This run uses the ASAP7 PDK with modified .lib files. The gates' delay, capacitance and power values were changed, so the results differ from those of the original ASAP7. The other PDK files (.lef, .gds, wire RC) are unchanged.

--- config.mk ---
export PLATFORM = asap7
export DESIGN_NAME = alu_issue_ctrl
export DESIGN_NICKNAME = d
export VERILOG_FILES = /design/src/rtl/alu_issue_ctrl.sv
export SDC_FILE = /design/constraint.sdc
export NUM_CORES = 1
export LEC_CHECK = 0
export ABC_CLOCK_PERIOD_IN_PS = 170
export BC_NLDM_LIB_FILES = /design/modified/asap7sc7p5t_AO_RVT_FF_nldm_211120.lib /design/modified/asap7sc7p5t_INVBUF_RVT_FF_nldm_220122.lib /design/modified/asap7sc7p5t_OA_RVT_FF_nldm_211120.lib /design/modified/asap7sc7p5t_SIMPLE_RVT_FF_nldm_211120.lib /design/modified/asap7sc7p5t_SEQ_RVT_FF_nldm_220123.lib
export BUFFER_PORTS_ARGS = -buffer_cell BUFx2_ASAP7_75t_R
export CAP_MARGIN = 0
export CORE_ASPECT_RATIO = 1.2
export CORE_MARGIN = 3
export CORE_UTILIZATION = 60
export CORNER = BC
export CTS_CLUSTER_DIAMETER = 5
export DETAILED_ROUTE_END_ITERATION = 8
export PLACE_DENSITY = 0.95
export SLEW_MARGIN = 40
export SYNTH_ARGS = -nofsm -noshare
export SYNTH_HDL_FRONTEND = slang
export SYNTH_SLANG_ARGS = --single-unit
--- constraint.sdc ---
# times in ps, capacitances in fF
create_clock -name clk_i -period 170 [get_ports clk_i]
set_input_delay 34 -clock clk_i [delete_from_list [all_inputs] [get_ports clk_i]]
set_output_delay 34 -clock clk_i [all_outputs]
set_load 1 [all_outputs]
--- src/rtl/alu_issue_ctrl.sv ---
// Operand/issue stage in front of the 16-bit ALU: register file, carry flag, handshake and write-back.
// Optional macro ALU_ISSUE_BYPASS_EN: accept during EXEC with result/carry forwarding (1 op per cycle).
//
// state | meaning
// IDLE  | no op in flight, alu_* outputs holding last operands
// EXEC  | ALU op in flight, result written back at the end of this cycle
module alu_issue_ctrl #(
    parameter int WIDTH = 16,
    parameter int NREG  = 4,
    parameter int AW    = 2
) (
    input  logic             clk_i,
    input  logic             rst_i,
    input  logic             instr_valid_i,
    output logic             instr_ready_o,
    input  logic             instr_ld_i,
    input  logic [3:0]       instr_op_i,
    input  logic [AW-1:0]    instr_rd_i,
    input  logic [AW-1:0]    instr_rs_i,
    input  logic [AW-1:0]    instr_rt_i,
    input  logic             instr_cuse_i,
    input  logic [WIDTH-1:0] instr_imm_i,
    output logic [WIDTH-1:0] alu_a_o,
    output logic [WIDTH-1:0] alu_b_o,
    output logic [3:0]       alu_op_o,
    output logic             alu_c_o,
    input  logic [WIDTH-1:0] alu_f_i,
    input  logic             alu_c_i,
    output logic             done_o,
    input  logic [AW-1:0]    dbg_addr_i,
    output logic [WIDTH-1:0] dbg_data_o,
    output logic             dbg_carry_o
);

    typedef enum logic {IDLE, EXEC} state_t;

    state_t           state;
    state_t           state_nxt;
    logic [WIDTH-1:0] regs [NREG];
    logic             flag;
    logic [AW-1:0]    rd_q;
    logic             accept;
    logic             accept_alu;
    logic             accept_ld;
    logic             wr_alu;
    logic [WIDTH-1:0] src_a;
    logic [WIDTH-1:0] src_b;
    logic             src_c;

    assign accept     = instr_valid_i & instr_ready_o;
    assign accept_alu = accept & ~instr_ld_i;
    assign accept_ld  = accept & instr_ld_i;
    assign wr_alu     = (state == EXEC);

    always_ff @(posedge clk_i or posedge rst_i) begin
        if (rst_i) begin
            state <= IDLE;
        end else begin
            state <= state_nxt;
        end
    end

    always_comb begin
        state_nxt = state;
        case (state)
            IDLE: begin
                if (accept_alu) state_nxt = EXEC;
            end
            EXEC: begin
`ifdef ALU_ISSUE_BYPASS_EN
                state_nxt = accept_alu ? EXEC : IDLE;
`else
                state_nxt = IDLE;
`endif
            end
            default: state_nxt = IDLE;
        endcase
    end

    always_comb begin
`ifdef ALU_ISSUE_BYPASS_EN
        instr_ready_o = 1'b1;
`else
        instr_ready_o = (state == IDLE);
`endif
    end

    // Operands are read at accept, so rd == rs sees the pre-write value.
    always_comb begin
        src_a = regs[instr_rs_i];
        src_b = regs[instr_rt_i];
        src_c = instr_cuse_i & flag;
`ifdef ALU_ISSUE_BYPASS_EN
        if (state == EXEC) begin
            if (instr_rs_i == rd_q) src_a = alu_f_i;
            if (instr_rt_i == rd_q) src_b = alu_f_i;
            if (instr_cuse_i)       src_c = alu_c_i;
        end
`endif
    end

    always_ff @(posedge clk_i or posedge rst_i) begin
        if (rst_i) begin
            for (int i = 0; i < NREG; i++) regs[i] <= '0;
            flag     <= 1'b0;
            rd_q     <= '0;
            alu_a_o  <= '0;
            alu_b_o  <= '0;
            alu_op_o <= '0;
            alu_c_o  <= 1'b0;
            done_o   <= 1'b0;
        end else begin
            if (accept_alu) begin
                alu_a_o  <= src_a;
                alu_b_o  <= src_b;
                alu_op_o <= instr_op_i;
                alu_c_o  <= src_c;
                rd_q     <= instr_rd_i;
            end
            if (wr_alu) begin
                regs[rd_q] <= alu_f_i;
                flag       <= alu_c_i;
            end
            // Placed after the ALU write-back so a same-edge load to the same rd wins.
            if (accept_ld) regs[instr_rd_i] <= instr_imm_i;
            done_o <= wr_alu | accept_ld;
        end
    end

    assign dbg_data_o  = regs[dbg_addr_i];
    assign dbg_carry_o = flag;

endmodule

--- asap7_excerpts/config.mk ---
# Some lines of asap7/config.mk
# A value set with ?= is a default, which the design's own settings replace.
export DONT_USE_CELLS          = *x1p*_ASAP7* *xp*_ASAP7*
export DONT_USE_CELLS          += SDF* ICG*
export IO_PLACER_H             ?= M4
export IO_PLACER_V             ?= M5
export PLACE_DENSITY ?= 0.60
export MIN_ROUTING_LAYER       ?= M2
export MIN_CLK_ROUTING_LAYER   ?= M4
export MAX_ROUTING_LAYER       ?= M7
--- asap7_excerpts/tech.lef ---
# Some lines of asap7/lef/asap7_tech_1x_201209.lef
LAYER M1
  TYPE ROUTING ;
  DIRECTION VERTICAL ;
  PITCH 0.036 ;
  WIDTH 0.018 ;
END M1
LAYER M2
  TYPE ROUTING ;
  DIRECTION HORIZONTAL ;
  WIDTH 0.018 ;
  PITCH 0.045 0.036 ;
END M2
LAYER M3
  TYPE ROUTING ;
  DIRECTION VERTICAL ;
  PITCH 0.036 ;
  WIDTH 0.018 ;
END M3
LAYER M4
  TYPE ROUTING ;
  DIRECTION HORIZONTAL ;
  PITCH 0.048 ;
  WIDTH 0.024 ;
END M4
LAYER M5
  TYPE ROUTING ;
  DIRECTION VERTICAL ;
  PITCH 0.048 ;
  WIDTH 0.024 ;
END M5
LAYER M6
  TYPE ROUTING ;
  DIRECTION HORIZONTAL ;
  PITCH 0.064 ;
  WIDTH 0.032 ;
END M6
LAYER M7
  TYPE ROUTING ;
  DIRECTION VERTICAL ;
  PITCH 0.064 ;
  WIDTH 0.032 ;
  TYPE ROUTING ;
  DIRECTION VERTICAL ;
END M7
# Some lines of asap7/lef/asap7sc7p5t_28_R_1x_220121a.lef
SITE asap7sc7p5t
  CLASS CORE ;
  SIZE 0.054 BY 0.270 ;
END asap7sc7p5t
--- asap7_excerpts/setRC.tcl ---
# Some lines of asap7/setRC.tcl
# kohm/um and fF/um, for estimates until the routed wires are extracted.
set_layer_rc -layer M2 -resistance 4.62311E-02 -capacitance 1.84542E-01
set_layer_rc -layer M3 -resistance 3.63251E-02 -capacitance 1.53955E-01
set_layer_rc -layer M4 -resistance 2.03083E-02 -capacitance 1.89434E-01
set_layer_rc -layer M5 -resistance 1.93005E-02 -capacitance 1.71593E-01
set_layer_rc -layer M6 -resistance 1.18619E-02 -capacitance 1.76146E-01
set_layer_rc -layer M7 -resistance 1.25311E-02 -capacitance 1.47030E-01
set_wire_rc -signal -resistance 3.23151E-02 -capacitance 1.73323E-01
set_wire_rc -clock -resistance 5.13971E-02 -capacitance 1.44549E-01
--- asap7_excerpts/modified/cells.lib ---
/* modified .lib: these are not the original PDK's values */
/* An excerpt, not the whole library; the values are the modified ones that the flow read. Cells:
   for some kinds of gate, the type with the most instances after synthesis (run 1). It also covers
   part of the worst setup path after synthesis (run 1). Delay tables are given for some arcs of
   that path, cut to the rows and columns near its slews and loads. Where several tables fit an
   arc's edges, the slowest sets its delay; tables that set no delay on this path are left out.
   Further tables are examples, with their first few index points only. Units and nominal
   conditions, the same in each file, are given once. Everything else is left out. */
/* /design/modified/asap7sc7p5t_AO_RVT_FF_nldm_211120.lib (modified) */
library (asap7sc7p5t_AO_RVT_FF_nldm_211120) {
  delay_model : table_lookup;
  capacitive_load_unit (1,ff);
  leakage_power_unit : "1pW";
  time_unit : "1ps";
  voltage_unit : "1V";
  nom_voltage : 0.77;
  lu_table_template (delay_template_7x7_x1) {
    variable_1 : input_net_transition;
    variable_2 : total_output_net_capacitance;
  }
  cell (AO21x1_ASAP7_75t_R) {
    area : 0.08748;
    leakage_power () {
      value : 210.779;
    }
    pin (Y) {
      direction : output;
      function : "(A1 * A2) + (B)";
      timing () {
        related_pin : "B";
        timing_sense : positive_unate;
        timing_type : combinational;
        when : "(!A1 * A2)";
        cell_fall (delay_template_7x7_x1) {
          index_1 ("5, 10");
          index_2 ("0.72, 1.44, 2.88");
          values ( \
            "8.84168, 10.1297, 12.3672", \
            "9.49941, 10.7884, 13.0193" \
          );
        }
      }
    }
    pin (A1) {
      direction : input;
      capacitance : 0.76881;
    }
    pin (A2) {
      direction : input;
      capacitance : 0.786375;
    }
    pin (B) {
      direction : input;
      capacitance : 0.786734;
    }
  }
}
/* /design/modified/asap7sc7p5t_INVBUF_RVT_FF_nldm_220122.lib (modified) */
library (asap7sc7p5t_INVBUF_RVT_FF_nldm_211120) {
  lu_table_template (delay_template_7x7_x1) {
    variable_1 : input_net_transition;
    variable_2 : total_output_net_capacitance;
  }
  cell (BUFx2_ASAP7_75t_R) {
    area : 0.0729;
    leakage_power () {
      value : 207.009;
    }
    pin (Y) {
      direction : output;
      function : "A";
      timing () {
        related_pin : "A";
        timing_sense : positive_unate;
        timing_type : combinational;
        cell_rise (delay_template_7x7_x1) {
          index_1 ("5, 10, 20");
          index_2 ("5.76, 11.52, 23.04");
          values ( \
            "10.5858, 14.8538, 23.244", \
            "11.432, 15.6993, 24.0871", \
            "12.9214, 17.188, 25.5818" \
          );
        }
      }
    }
    pin (A) {
      direction : input;
      capacitance : 0.69245;
    }
  }
  cell (BUFx3_ASAP7_75t_R) {
    area : 0.08748;
    pin (Y) {
      direction : output;
      function : "A";
      timing () {
        related_pin : "A";
        timing_sense : positive_unate;
        timing_type : combinational;
        cell_rise (delay_template_7x7_x1) {
          index_1 ("10, 20, 40");
          index_2 ("5.76, 11.52, 23.04, 46.08");
          values ( \
            "9.71542, 12.6343, 18.2905, 29.5049", \
            "11.2169, 14.1122, 19.7702, 30.9931", \
            "13.2333, 16.1793, 21.8123, 33.0411" \
          );
        }
      }
    }
    pin (A) {
      direction : input;
      capacitance : 0.832216;
    }
  }
  cell (INVx1_ASAP7_75t_R) {
    area : 0.04374;
    leakage_power () {
      value : 62.6231;
    }
    pin (Y) {
      direction : output;
      function : "!A";
      timing () {
        related_pin : "A";
        timing_sense : negative_unate;
        timing_type : combinational;
        cell_rise (delay_template_7x7_x1) {
          index_1 ("5, 10");
          index_2 ("0.72, 1.44, 2.88");
          values ( \
            "3.14032, 4.33438, 6.67255", \
            "4.03397, 5.35117, 7.6788" \
          );
        }
      }
    }
    pin (A) {
      direction : input;
      capacitance : 0.813622;
    }
  }
}
/* /design/modified/asap7sc7p5t_OA_RVT_FF_nldm_211120.lib (modified) */
library (asap7sc7p5t_OA_RVT_FF_nldm_211120) {
  lu_table_template (delay_template_7x7_x1) {
    variable_1 : input_net_transition;
    variable_2 : total_output_net_capacitance;
  }
  power_lut_template (power_template_7x7_x1) {
    variable_1 : input_transition_time;
    variable_2 : total_output_net_capacitance;
  }
  cell (OA211x2_ASAP7_75t_R) {
    area : 0.11664;
    pin (Y) {
      direction : output;
      function : "(A1 * B * C) + (A2 * B * C)";
      timing () {
        related_pin : "B";
        timing_sense : positive_unate;
        timing_type : combinational;
        when : "(A1 * A2 * C)";
        cell_fall (delay_template_7x7_x1) {
          index_1 ("5, 10");
          index_2 ("1.44, 2.88");
          values ( \
            "25.0595, 27.8808", \
            "26.6114, 29.4295" \
          );
        }
      }
    }
    pin (A1) {
      direction : input;
      capacitance : 0.535754;
    }
    pin (A2) {
      direction : input;
      capacitance : 0.564715;
    }
    pin (B) {
      direction : input;
      capacitance : 0.432647;
    }
    pin (C) {
      direction : input;
      capacitance : 0.442788;
    }
  }
  cell (OA31x2_ASAP7_75t_R) {
    area : 0.2187;
    leakage_power () {
      value : 216.596;
    }
    pin (Y) {
      direction : output;
      function : "(A1 * B1) + (A2 * B1) + (A3 * B1)";
      internal_power () {
        related_pin : "B1";
        when : "(!A1 * !A2 * A3)";
        rise_power (power_template_7x7_x1) {
          index_1 ("5, 10");
          index_2 ("1.44, 2.88");
          values ( \
            "0.280422, 0.289246", \
            "0.275813, 0.284488" \
          );
        }
      }
    }
    pin (A1) {
      direction : input;
      capacitance : 0.96709;
    }
    pin (A2) {
      direction : input;
      capacitance : 0.971354;
    }
    pin (A3) {
      direction : input;
      capacitance : 1.1471;
    }
    pin (B1) {
      direction : input;
      capacitance : 0.550602;
    }
  }
}
/* /design/modified/asap7sc7p5t_SIMPLE_RVT_FF_nldm_211120.lib (modified) */
library (asap7sc7p5t_SIMPLE_RVT_FF_nldm_250407) {
  lu_table_template (delay_template_7x7) {
    variable_1 : input_net_transition;
    variable_2 : total_output_net_capacitance;
  }
  power_lut_template (power_template_7x7) {
    variable_1 : input_transition_time;
    variable_2 : total_output_net_capacitance;
  }
  cell (AND4x1_ASAP7_75t_R) {
    area : 0.10206;
    cell_leakage_power : 108.311;
    leakage_power () {
      value : 108.311;
    }
    pin (Y) {
      direction : output;
      function : "(A * B * C * D)";
      timing () {
        related_pin : "A";
        timing_sense : positive_unate;
        timing_type : combinational;
        cell_rise (delay_template_7x7) {
          index_1 ("5, 10");
          index_2 ("0.72, 1.44");
          values ( \
            "11.0399, 12.7134", \
            "11.7113, 13.384" \
          );
        }
      }
    }
    pin (A) {
      direction : input;
      capacitance : 0.76938;
    }
    pin (B) {
      direction : input;
      capacitance : 0.718215;
    }
    pin (C) {
      direction : input;
      capacitance : 0.71617;
    }
    pin (D) {
      direction : input;
      capacitance : 0.737166;
    }
  }
  cell (NAND2x1_ASAP7_75t_R) {
    area : 0.08748;
    cell_leakage_power : 140.204;
    leakage_power () {
      value : 140.204;
    }
    pin (Y) {
      direction : output;
      function : "(!A) + (!B)";
      timing () {
        related_pin : "B";
        timing_sense : negative_unate;
        timing_type : combinational;
        cell_fall (delay_template_7x7) {
          index_1 ("10, 20");
          index_2 ("0.72, 1.44, 2.88");
          values ( \
            "3.48018, 4.50624, 6.19718", \
            "4.21482, 5.57686, 7.74133" \
          );
        }
      }
      internal_power () {
        related_pin : "B";
        rise_power (power_template_7x7) {
          index_1 ("5, 10, 20");
          index_2 ("0.72, 1.44, 2.88");
          values ( \
            "0.305611, 0.334131, 0.360227", \
            "0.278735, 0.303479, 0.332261", \
            "0.269234, 0.284037, 0.303896" \
          );
        }
      }
    }
    pin (A) {
      direction : input;
      capacitance : 1.33794;
    }
    pin (B) {
      direction : input;
      capacitance : 1.33988;
    }
  }
  cell (NOR2x1_ASAP7_75t_R) {
    area : 0.08748;
    cell_leakage_power : 95.4156;
    leakage_power () {
      value : 95.4156;
    }
    pin (Y) {
      direction : output;
      function : "(!A * !B)";
      timing () {
        related_pin : "A";
        timing_sense : negative_unate;
        timing_type : combinational;
        cell_rise (delay_template_7x7) {
          index_1 ("5, 10, 20");
          index_2 ("0.72, 1.44");
          values ( \
            "6.6585, 8.51233", \
            "7.85451, 9.76751", \
            "9.39535, 11.6762" \
          );
        }
      }
    }
    pin (A) {
      direction : input;
      capacitance : 1.07855;
    }
    pin (B) {
      direction : input;
      capacitance : 1.09315;
    }
  }
  cell (OR4x1_ASAP7_75t_R) {
    area : 0.10206;
    cell_leakage_power : 172.774;
    leakage_power () {
      value : 172.774;
    }
    pin (Y) {
      direction : output;
      function : "(A) + (B) + (C) + (D)";
      timing () {
        related_pin : "A";
        timing_sense : positive_unate;
        timing_type : combinational;
        cell_rise (delay_template_7x7) {
          index_1 ("5, 10, 20");
          index_2 ("0.72, 1.44");
          values ( \
            "7.8539, 9.47552", \
            "8.97608, 10.5997", \
            "10.523, 12.1789" \
          );
        }
      }
    }
    pin (A) {
      direction : input;
      capacitance : 0.643791;
    }
    pin (B) {
      direction : input;
      capacitance : 0.601372;
    }
    pin (C) {
      direction : input;
      capacitance : 0.600087;
    }
    pin (D) {
      direction : input;
      capacitance : 0.617834;
    }
  }
  cell (TIEHIx1_ASAP7_75t_R) {
    area : 0.04374;
    cell_leakage_power : 2.40427;
    leakage_power () {
      value : 2.40427;
    }
    pin (H) {
      direction : output;
      function : "1";
    }
  }
}
/* /design/modified/asap7sc7p5t_SEQ_RVT_FF_nldm_220123.lib (modified) */
library (asap7sc7p5t_SEQ_RVT_FF_nldm_220123) {
  lu_table_template (delay_template_7x7) {
    variable_1 : input_net_transition;
    variable_2 : total_output_net_capacitance;
  }
  power_lut_template (passive_power_template_7x1) {
    variable_1 : input_transition_time;
  }
  cell (DFFASRHQNx1_ASAP7_75t_R) {
    area : 0.37908;
    leakage_power () {
      value : 463.331;
    }
    pin (QN) {
      direction : output;
      function : "IQN";
      timing () {
        related_pin : "CLK";
        timing_sense : non_unate;
        timing_type : rising_edge;
        cell_rise (delay_template_7x7) {
          index_1 ("5, 10");
          index_2 ("0.72, 1.44");
          values ( \
            "30.294, 33.1902", \
            "31.5364, 34.4408" \
          );
        }
      }
    }
    pin (CLK) {
      direction : input;
      capacitance : 0.452837;
      internal_power () {
        when : "(!D * !RESETN * !SETN * !QN)";
        rise_power (passive_power_template_7x1) {
          index_1 ("5, 10, 20");
          values ( \
            "0.22746, 0.224169, 0.220981" \
          );
        }
      }
    }
    pin (D) {
      direction : input;
      capacitance : 0.561086;
    }
    pin (RESETN) {
      direction : input;
      capacitance : 0.722618;
    }
    pin (SETN) {
      direction : input;
      capacitance : 1.04801;
    }
    ff (IQN,IQNN) {
      clear : "!SETN";
      clocked_on : "CLK";
      next_state : "!D";
      preset : "!RESETN";
    }
  }
}
The following results are with the modified .lib, not the original.
## The excerpt's cells in the synthesized netlist (run 1)

Cells by type:

| cell type | number | area (µm²) |
|---|---|---|
| OA31x2 | 110 | 24.057 |
| DFFASRHQNx1 | 106 | 40.182 |
| INVx1 | 101 | 4.418 |
| NAND2x1 | 83 | 7.261 |
| OA211x2 | 80 | 9.331 |
| BUFx2 | 70 | 5.103 |
| AO21x1 | 66 | 5.774 |
| OR4x1 | 48 | 4.899 |
| AND4x1 | 33 | 3.368 |
| BUFx3 | 22 | 1.925 |
| NOR2x1 | 17 | 1.487 |
| TIEHIx1 | 1 | 0.044 |
| types not in the excerpt (16) | 130 | 14.478 |
| all cells | 867 | 122.326 |

## Slew, load and delay along the worst setup path after synthesis (run 1)

OpenSTA, ideal clock, no wires.

| launch | value |
|---|---|
| path type | input-to-output |
| input arrival | 34.0 ps |

Arcs:

| cell type | pins | edge in and out | slew at the input (ps) | load (fF) | arc delay (ps) |
|---|---|---|---|---|---|
| BUFx2 | A -> Y | rise -> rise | 0.0 | 10.29 | 13.1 |
| BUFx3 | A -> Y | rise -> rise | 18.3 | 13.38 | 14.8 |
| NAND2x1 | B -> Y | rise -> fall | 16.4 | 0.43 | 3.4 |
| OA211x2 | B -> Y | fall -> fall | 4.7 | 0.79 | 23.7 |
| AO21x1 | B -> Y | fall -> fall | 9.4 | 1.00 | 9.9 |

| end of the path | value |
|---|---|
| arrival time | 98.9 ps |
| data required time | 136.0 ps |
| setup slack | 37.1 ps |

The following results are with the modified .lib, not the original.
==> flow_summary.yaml, run 1 <==
status:
  status: "complete, no violations"
route:
  drc: 0
  drtPass1Iterations: 4
  ant_nets: 0
  wl_per_cell_um: 2.65
  dr_total_vias: 9484
  wl_um: 3020
  routed_via_density: 8.31
  drt_iter0_markers: 292
clock_tree:
  clock_latency_ps: 29
  htree_levels: 3
  cts_made_buffers: 9
  cts_resized: 0
  root_buffer: "BUFx4"
  path_clk_slew_ps: 17
  cts_setup_buffers: 0
  ctsLongestPathBuffers: 2
  numClockSinks: 106
  cts_hold_buf: 0
  cts_tree: "done"
sta:
  max_freq_mhz: 6170
  rsz0062_at_grt: "no"
  setup_viol: 0
  fin_crit_sh: 0.953
  max_slew_margin: 0.594
  skew_ps: 2.84
  hold_viol: 0
  tightest_slew_ps: 130
  slew_viol_final: 0
  layout_min_cycle_time_ps: 162
  tns_ps: 0
floorplan:
  fp.dieW_um: 19.0
  die-area_um2: 412
  initial_utilization: 0.613
  fp.dieH_um: 21.6
  rows: 57
  coreArea_um2: 199
  io_pins: 106
global_routing:
  grtUsageTotal: 0.0853
  grt_pass1_wl_um: 4550
  grt_pass1_vias: 8287
  grt_max_degree: 107
  overflow: 0
yosys:
  syn-cell-area_um2: 122
  avgSynthCellArea_um2: 0.141
  yosys.area.top_type_share: 0.328
  yosysWarnings: 1
  ys_ff_latch: 106
  seq_area_frac_synth: 0.328
  synthTopCellsByArea: "DFFASRHQNx1, OA31x2, OA211x2"
  synthCells: 867
  synth_top_area_cell: "DFFASRHQNx1"
  yosys.cell_types.count: 28
critical_path:
  critPathBufInv: 1
  path_cells: "NAND2x1 > OA211x2 > AO21x1 > BUFx2"
  critPathSlowestCell: "DFFASRHQNx1"
  path_class: "reg -> out"
  cpPeakStageDelay_ps: 51
  endpoint_kind: "output port"
  required_ps: 136
  cp_data_arrival_time_ps: 128
  path_delay_family: "flip-flops"
  cp_max_fo: 4
  startpoint_type: "flop"
placement:
  place.gp.congestion: 0.618
  place_area_um2: 133
  portBuffers: 105
  hpwl_um: 2270
flow_run:
  max-cap-violations: 0
power_and_ir_drop:
  p_per_area_mw_per_mm2: 27300
  clock_power_share: 0.157
  power.net_switching_mw: 1.47
  switching_share: 0.399
  ir_drop_mv: 9.17
  intPower_mw: 2.22
  combPwrFrac: 0.535
  pwr-share-seq: 0.308
  p_leak_nw: 127
min_path:
  min_path_type: "in -> reg"
cells_and_area:
  fin_nets: 1072
  drive_above_1_share: 0.378
  final_cell_area_um2: 135
  antenna_cells: 0
  area_growth_pct: 10.6
[placed cells by master (no fill, tap or decap), drive strengths merged, types with 32 or more instances in the layout]
cell / instances
AO21: 66
BUF: 154
OR4: 48
OA21: 32
OA211: 80
DFFASRHQN: 106
OA31: 110
INV: 103
TIEHI: 106
NAND2: 84
AND4: 33
[synthesized netlist by cell type]
| library cell | instances |
|---|---|
| AND2x2 | 2 |
| AND3x1 | 23 |
| AND3x4 | 1 |
| AND4x1 | 33 |
| AND5x2 | 2 |
| AO21x1 | 66 |
| AO31x2 | 2 |
| AOI21x1 | 22 |
| BUFx2 | 70 |
| BUFx3 | 22 |
| BUFx4f | 4 |
| BUFx6f | 4 |
| DFFASRHQNx1 | 106 |
| INVx1 | 101 |
| INVx2 | 1 |
| NAND2x1 | 83 |
| NAND2x2 | 1 |
| NAND3x2 | 1 |
| NOR2x1 | 17 |
| NOR2x2 | 1 |
| NOR3x1 | 1 |
| OA211x2 | 80 |
| OA21x2 | 32 |
| OA31x2 | 110 |
| OR3x1 | 17 |
| OR4x1 | 48 |
| OR5x1 | 16 |
| TIEHIx1 | 1 |
[routing by layer]
metal | track usage | vias to the layer above | wire (um)
M3 | 0.172 | 1006 | 1450
M1 | - | 3367 | -
M2 | 0.187 | 4992 | 918
M7 | 0 | - | 0
M5 | 0.0300 | 6 | 153
M4 | 0.0257 | 113 | 497
M6 | 0 | 0 | 5
[area by class of cell]
type | count | area, um2
multi-input cells | 558 | 69.5
fillers | 852 | 64.1
flip-flops and latches | 106 | 40.2
repair buffers | 139 | 11.2
tie cells | 106 | 4.64
inverters | 102 | 4.48
well taps | 114 | 3.32
clock buffers | 15 | 1.88
clock inverters | 1 | 0.0729
[power by group through the flow]
stage	sequential, mW	combinational, mW	clock [mW]
finish	1.14	1.98	0.580
global route	1.15	2.05	0.603
CTS	1.13	1.97	0.576
detailed placement	1.14	1.96	0
global placement	1.13	1.92	0
floorplan	1.12	1.63	0
[registers in the layout, summed over array words and instances (netlist names)]
name,cells
dbg_carry_o,1
state,1
done_o,1
regs,64
alu_op_o,4
alu_b_o,16
alu_a_o,16
alu_c_o,1
rd_q,2
[path summary, 6_finish.rpt]
| check | start | endpoint | depth (start not counted) | slack [ps] |
|---|---|---|---|---|
| min in group asynchronous | rst_i | alu_op_o[3] | 3 | 12 |
| min | alu_c_i | dbg_carry_o | 2 | 7 |
| max | regs[24] | dbg_data_o[8] | 4 | 8 |
| max in group asynchronous | rst_i | regs[55] | 3 | 115 |
| max reg2reg | rd_q[0] | regs[53] | 4 | 20 |
| min reg2reg | alu_op_o[1] | alu_op_o[1] | 1 | 31 |
[cell families (layout without fill, tap and decap cells)]
logic type | after synthesis | in the layout | share of synthesized area
compound gates | 312 | 312 | 0.372
buf+inv | 202 | 257 | 0.103
flops | 106 | 106 | 0.328
other cells | 1 | 106 | 0.000358
simple gates | 246 | 246 | 0.197
[per-stage QoR]
stage / std cells / hold slack, ps / power (mW) / setup slack (ps) / utilization
6_report: 1141 / 7.45 / 3.69 / 7.94 / 0.679
5_1_grt: 1141 / 8.06 / 3.80 / 5.80 / 0.679
4_1_cts: 1141 / 8.78 / 3.68 / 9.38 / 0.679
3_5_place_dp: 1125 / 30.8 / 3.10 / 22.0 / 0.669
3_3_place_gp: 1125 / 30.4 / 3.06 / 23.2 / 0.669
2_1_floorplan: 972 / 29.7 / 2.75 / 30.7 / -
Power figures use the tool's default switching activity.
==> run 2: changes to the inputs <==
Settings changed: CAP_MARGIN 0 to unset, REMOVE_ABC_BUFFERS set to 1.
The following results are with the modified .lib, not the original.
==> run 2 against run 1 <==
Against the previous run: fmax is 1.2% higher; sequential share of layout area decreased by 0.31 points; count of clock-buffer cells in the layout unchanged; worst hold slack worse by 0.41 ps; total power up 1.9%; global-route usage up 0.58 points; combinational power hardly changed; sequential power about the same; largest cell class unchanged; largest power group unchanged.
==> flow_summary.yaml, run 2 (same netlist as run 1, synthesis figures left out) <==
route:
  drtPass1Iterations: 5
  dr_total_vias: 9655
  routed_via_density: 8.39
  ant_nets: 0
  drt_iter0_markers: 278
  wl_um: 3220
  drc: 0
  wl_per_cell_um: 2.80
critical_path:
  cp_max_fo: 4
  critPathBufInv: 1
  r2r_start: "state"
  cp_data_arrival_time_ps: 126
  crit_cells: 4
  path_delay_family: "flip-flops"
  cpPeakStageDelay_ps: 50
  startpoint_type: "flop"
  endpoint_kind: "output port"
  startpoint: "regs[22]"
  required_ps: 136
  path_cells: "NAND2x1 > OA211x2 > AO21x1 > BUFx2"
  critPathSlowestCell: "DFFASRHQNx1"
  r2r_cells: 4
  path_class: "reg -> out"
clock_tree:
  cts_setup_buffers: 0
  clock_latency_ps: 28
  cts_resized: 0
  cts_made_buffers: 9
  root_buffer: "BUFx4"
  path_clk_slew_ps: 13
  htree_levels: 3
  cts_hold_buf: 0
  numClockSinks: 106
  ctsLongestPathBuffers: 2
  cts_tree: "done"
min_path:
  min_path_type: "in -> async"
global_routing:
  grt_pass1_vias: 8561
  grtUsageTotal: 0.0911
  grt_max_degree: 47
  grt_pass1_wl_um: 4770
  overflow: 0
sta:
  fin_crit_sh: 0.942
  tns_ps: 0
  layout_min_cycle_time_ps: 160
  hold_viol: 0
  max_freq_mhz: 6240
  setup_viol: 0
  skew_ps: 2.62
  tightest_slew_ps: 75.3
  rsz0062_at_grt: "no"
  setup_ws_ps: 9.84
  max_slew_margin: 0.765
  slew_viol_final: 0
  holdWs_ps: 7.04
placement:
  portBuffers: 105
  preCtsSetupSlack_ps: 12.1
  dp_cells: 1135
  hpwl_um: 2240
  place.gp.congestion: 0.573
cells_and_area:
  fillerInstances: 909
  largest_reg_flops: 64
  area_growth_pct: 11.8
  multi_input_area_um2: 69.5
  final_common_cell: "OA31x2"
  seqCellArea_um2: 40.2
  regMostFlops: "regs"
  stdcell_count: 1151
  antenna_cells: 0
  layout_common_cells: "OA31x2, DFFASRHQNx1, TIEHIx1"
  fin_nets: 1082
  drive_above_1_share: 0.385
  top_regs: "regs x64, alu_a_o x16, alu_b_o x16"
floorplan:
  fp.dieH_um: 21.6
  die-area_um2: 412
  io_pins: 106
  rows: 57
  coreArea_um2: 199
  fp.dieW_um: 19.0
  initial_utilization: 0.613
power_and_ir_drop:
  p_per_area_mw_per_mm2: 27500
  p_leak_nw: 130
  ir_drop_mv: 10.4
status:
  status: "complete, no violations"
flow_run:
  max-cap-violations: 0
==> run 2: cell types whose count changed in the layout (fill, tap and decap cells not counted), sizes merged <==
cell,change
BUF,+10
==> run 2: power by group <==
| part | total (mW) | leakage [nW] | switching (mW) | internal [mW] |
|---|---|---|---|---|
| logic | 1.95 | 94.0 | 0.872 | 1.08 |
| registers | 1.13 | 31.1 | 0.275 | 0.859 |
| clock network | 0.680 | 4.91 | 0.317 | 0.362 |
| total | 3.76 | 130 | 1.46 | 2.30 |
==> run 2: worst paths after layout <==
path | to | slack (ps)
min in group clk_i | dbg_carry_o | 10
worst max register to register | alu_b_o[1] | 17
worst min register to register | alu_op_o[1] | 31
worst min-delay path | alu_op_o[2] | 7
worst max-delay path | dbg_data_o[6] | 10
max in group asynchronous | regs[46] | 120
==> run 2: cell type report <==
cell class | instances | share of cell area
multi-input combinational | 558 | 0.509
sequential | 106 | 0.294
timing repair buffer | 149 | 0.0892
tie | 106 | 0.0339
inverter | 102 | 0.0328
tap | 114 | 0.0243
clock buffer | 15 | 0.0167
clock inverter | 1 | 0.000640
==> run 2: layer usage <==
metal | vias to the layer above | global-route usage | wire length [um]
M1 | 3388 | - | -
M2 | 5135 | 0.179 | 845
M3 | 1019 | 0.194 | 1640
M4 | 111 | 0.0354 | 565
M5 | 2 | 0.0348 | 171
M6 | 0 | 0 | 0
M7 | - | 0 | 0
==> run 2: through the flow <==
step,power [mW],instance area (um2),utilization
floorplan,2.62,119,-
global placement,3.05,134,0.674
detailed placement,3.08,134,0.674
CTS,3.75,137,0.686
global route,3.87,137,0.686
finish,3.76,137,0.686
==> run 3: changes to the inputs <==
Settings changed: ABC_AREA set to 1, RECOVER_POWER set to 100.
The following results are with the modified .lib, not the original.
==> run 3 against run 2 <==
Against the previous run: count of clock-buffer cells in the layout decreased by 1; clock skew increased by 0.30 ps; sequential cell count unchanged; critical path type is now reg -> reg; largest power group unchanged; non-clock buffer count decreased by 12.
==> flow_summary.yaml, run 3 <==
status:
  status: "complete, no violations"
power_and_ir_drop:
  ir_drop_mv: 6.80
  p_per_area_mw_per_mm2: 22900
  p_leak_nw: 158
  finalPower_mw: 3.15
clock_tree:
  cts_setup_buffers: 0
  numClockSinks: 106
  root_buffer: "BUFx4"
  htree_levels: 3
  cts_tree: "done"
  clock_latency_ps: 28
  cts_resized: 0
  path_clk_slew_ps: 12
  cts_hold_buf: 0
  cts_made_buffers: 9
  ctsLongestPathBuffers: 2
sta:
  setup_ws_ps: 10.1
  setup_viol: 0
  max_slew_margin: 0.661
  max_freq_mhz: 6260
  skew_ps: 2.92
  rsz0062_at_grt: "no"
  fin_crit_sh: 0.940
  hold_viol: 0
  layout_min_cycle_time_ps: 160
  slew_viol_final: 0
  tightest_slew_ps: 109
critical_path:
  startpoint_type: "flop"
  path_cells: "AND3x1 > BUFx24 > NAND3x1 > AND2x2 > NAND2x2"
  r2r_cells: 5
  r2r_end: "regs[55]"
  cp_data_arrival_time_ps: 176
  required_ps: 186
  cp_max_fo: 32
  r2r_start: "state"
  r2r_slack_ps: 10
  cpPeakStageDelay_ps: 45
  endpoint_kind: "flop"
  critPathSlowestCell: "DFFASRHQNx1"
  path_class: "reg -> reg"
route:
  routed_via_density: 7.24
  ant_nets: 0
  dr_total_vias: 9078
  drtPass1Iterations: 6
  wl_per_cell_um: 2.41
  wl_m3_um: 1540
  m2_length_um: 824
  wl_um: 3030
  drt_iter0_markers: 277
  drc: 0
  routed-wl-m4_um: 534
cells_and_area:
  layout_common_cells: "NAND2x1, AO21x1, NAND3x1"
  regMostFlops: "regs"
  area_growth_pct: 10.5
  fin_nets: 1187
  final_common_cell: "NAND2x1"
  fillerInstances: 939
  largest_reg_flops: 64
  drive_above_1_share: 0.254
  top_regs: "regs x64, alu_a_o x16, alu_b_o x16"
  antenna_cells: 0
global_routing:
  grtUsageTotal: 0.0869
  grt_pass1_wl_um: 4660
  grt_max_degree: 54
  overflow: 0
  grt_pass1_vias: 8480
placement:
  portBuffers: 105
  preCtsSetupSlack_ps: 33.6
  hpwl_um: 2250
  place.gp.congestion: 0.580
min_path:
  min_path_type: "in -> async"
yosys:
  synthTopCellsByArea: "DFFASRHQNx1, NAND3x1, NAND2x1"
  seq_area_frac_synth: 0.322
  yosysMostFrequentCell: "NAND2x1"
  yosysWarnings: 1
  synthCells: 967
  avgSynthCellArea_um2: 0.129
  synth_commonest_cells: "NAND2x1, AO21x1, NAND3x1"
  synth_top_area_cell: "DFFASRHQNx1"
  yosys.area.top_type_share: 0.322
  ys_ff_latch: 106
  synthArstFlopShare: 1.00
  syn-cell-area_um2: 125
  synth_ff_type: "DFFASRHQNx1"
  yosys.cell_types.count: 20
floorplan:
  die-area_um2: 418
  fp.dieW_um: 19.2
  fp.dieH_um: 21.8
  io_pins: 106
  coreArea_um2: 202
  rows: 57
  initial_utilization: 0.618
flow_run:
  max-cap-violations: 0
run 3: cell types whose count changed after synthesis, sizes merged, moves of 32 or more:
cell	delta
NAND3	+128
OA31	-110
AND2	+106
NAND2	+96
OA211	-80
AOI21	+74
AO21	+71
OR4	-48
AND4	-33
OA21	-32
run 3: stage by stage:
stage / cell area [um2] / util / std cells / hold slack, ps / setup TNS (ps)
finish: 138 / 0.683 / 1254 / 2.02 / 0
global route: 138 / 0.683 / 1254 / 0.792 / 0
CTS: 138 / 0.684 / 1254 / 2.35 / 0
detailed placement: 137 / 0.678 / 1240 / 34.7 / 0
global placement: 137 / 0.678 / 1240 / 34.6 / 0
floorplan: 122 / - / 989 / 32.9 / -11443
run 3: worst max path at each step:
stage	from	end	slack [ps]
global route	state	regs[50]	10
global placement	dbg_addr_i[1]	dbg_data_o[13]	35
CTS	regs[3]	dbg_data_o[3]	21
finish	state	regs[55]	10
detailed placement	dbg_addr_i[1]	dbg_data_o[13]	34
floorplan	state	regs[57]	-176
run 3: cell families after synthesis:
family | synth area share
AO/OA/AOI/OAI | 0.186
buffers and inverters | 0.102
other | 0.000351
AND/OR/NAND/NOR | 0.390
flip-flops | 0.322
run 3: worst max-delay path: cells and delay by family, from the launching register on:
family,cells,cell delay [ps]
AND/OR/NAND/NOR,4,62
flip-flops,1,45
buffers and inverters,1,20
run 3: report_power, final:
part	total [mW]	internal [mW]	switching (mW)
clock network	0.463	0.178	0.286
logic	1.54	0.667	0.871
registers	1.15	0.798	0.354
total	3.15	1.64	1.51
run 3: layer usage:
metal  global-route usage  up-vias  part of all wire
M4                 0.0374      111              0.18
M5                 0.0271        0             0.044
M3                  0.181      882              0.51
M2                  0.176     4795              0.27
M1                      -     3290                 -
M7                      0        -                 0
M6                      0        0                 0
run 3: final cells by class:
class / count / area (um2) / share of cell area
multi-input combinational: 656 / 71.8 / 0.521
sequential: 106 / 40.2 / 0.291
timing repair buffer: 137 / 11.2 / 0.0813
inverter: 121 / 5.39 / 0.0391
tie: 106 / 4.64 / 0.0336
tap: 114 / 3.32 / 0.0241
clock buffer: 14 / 1.33 / 0.00962
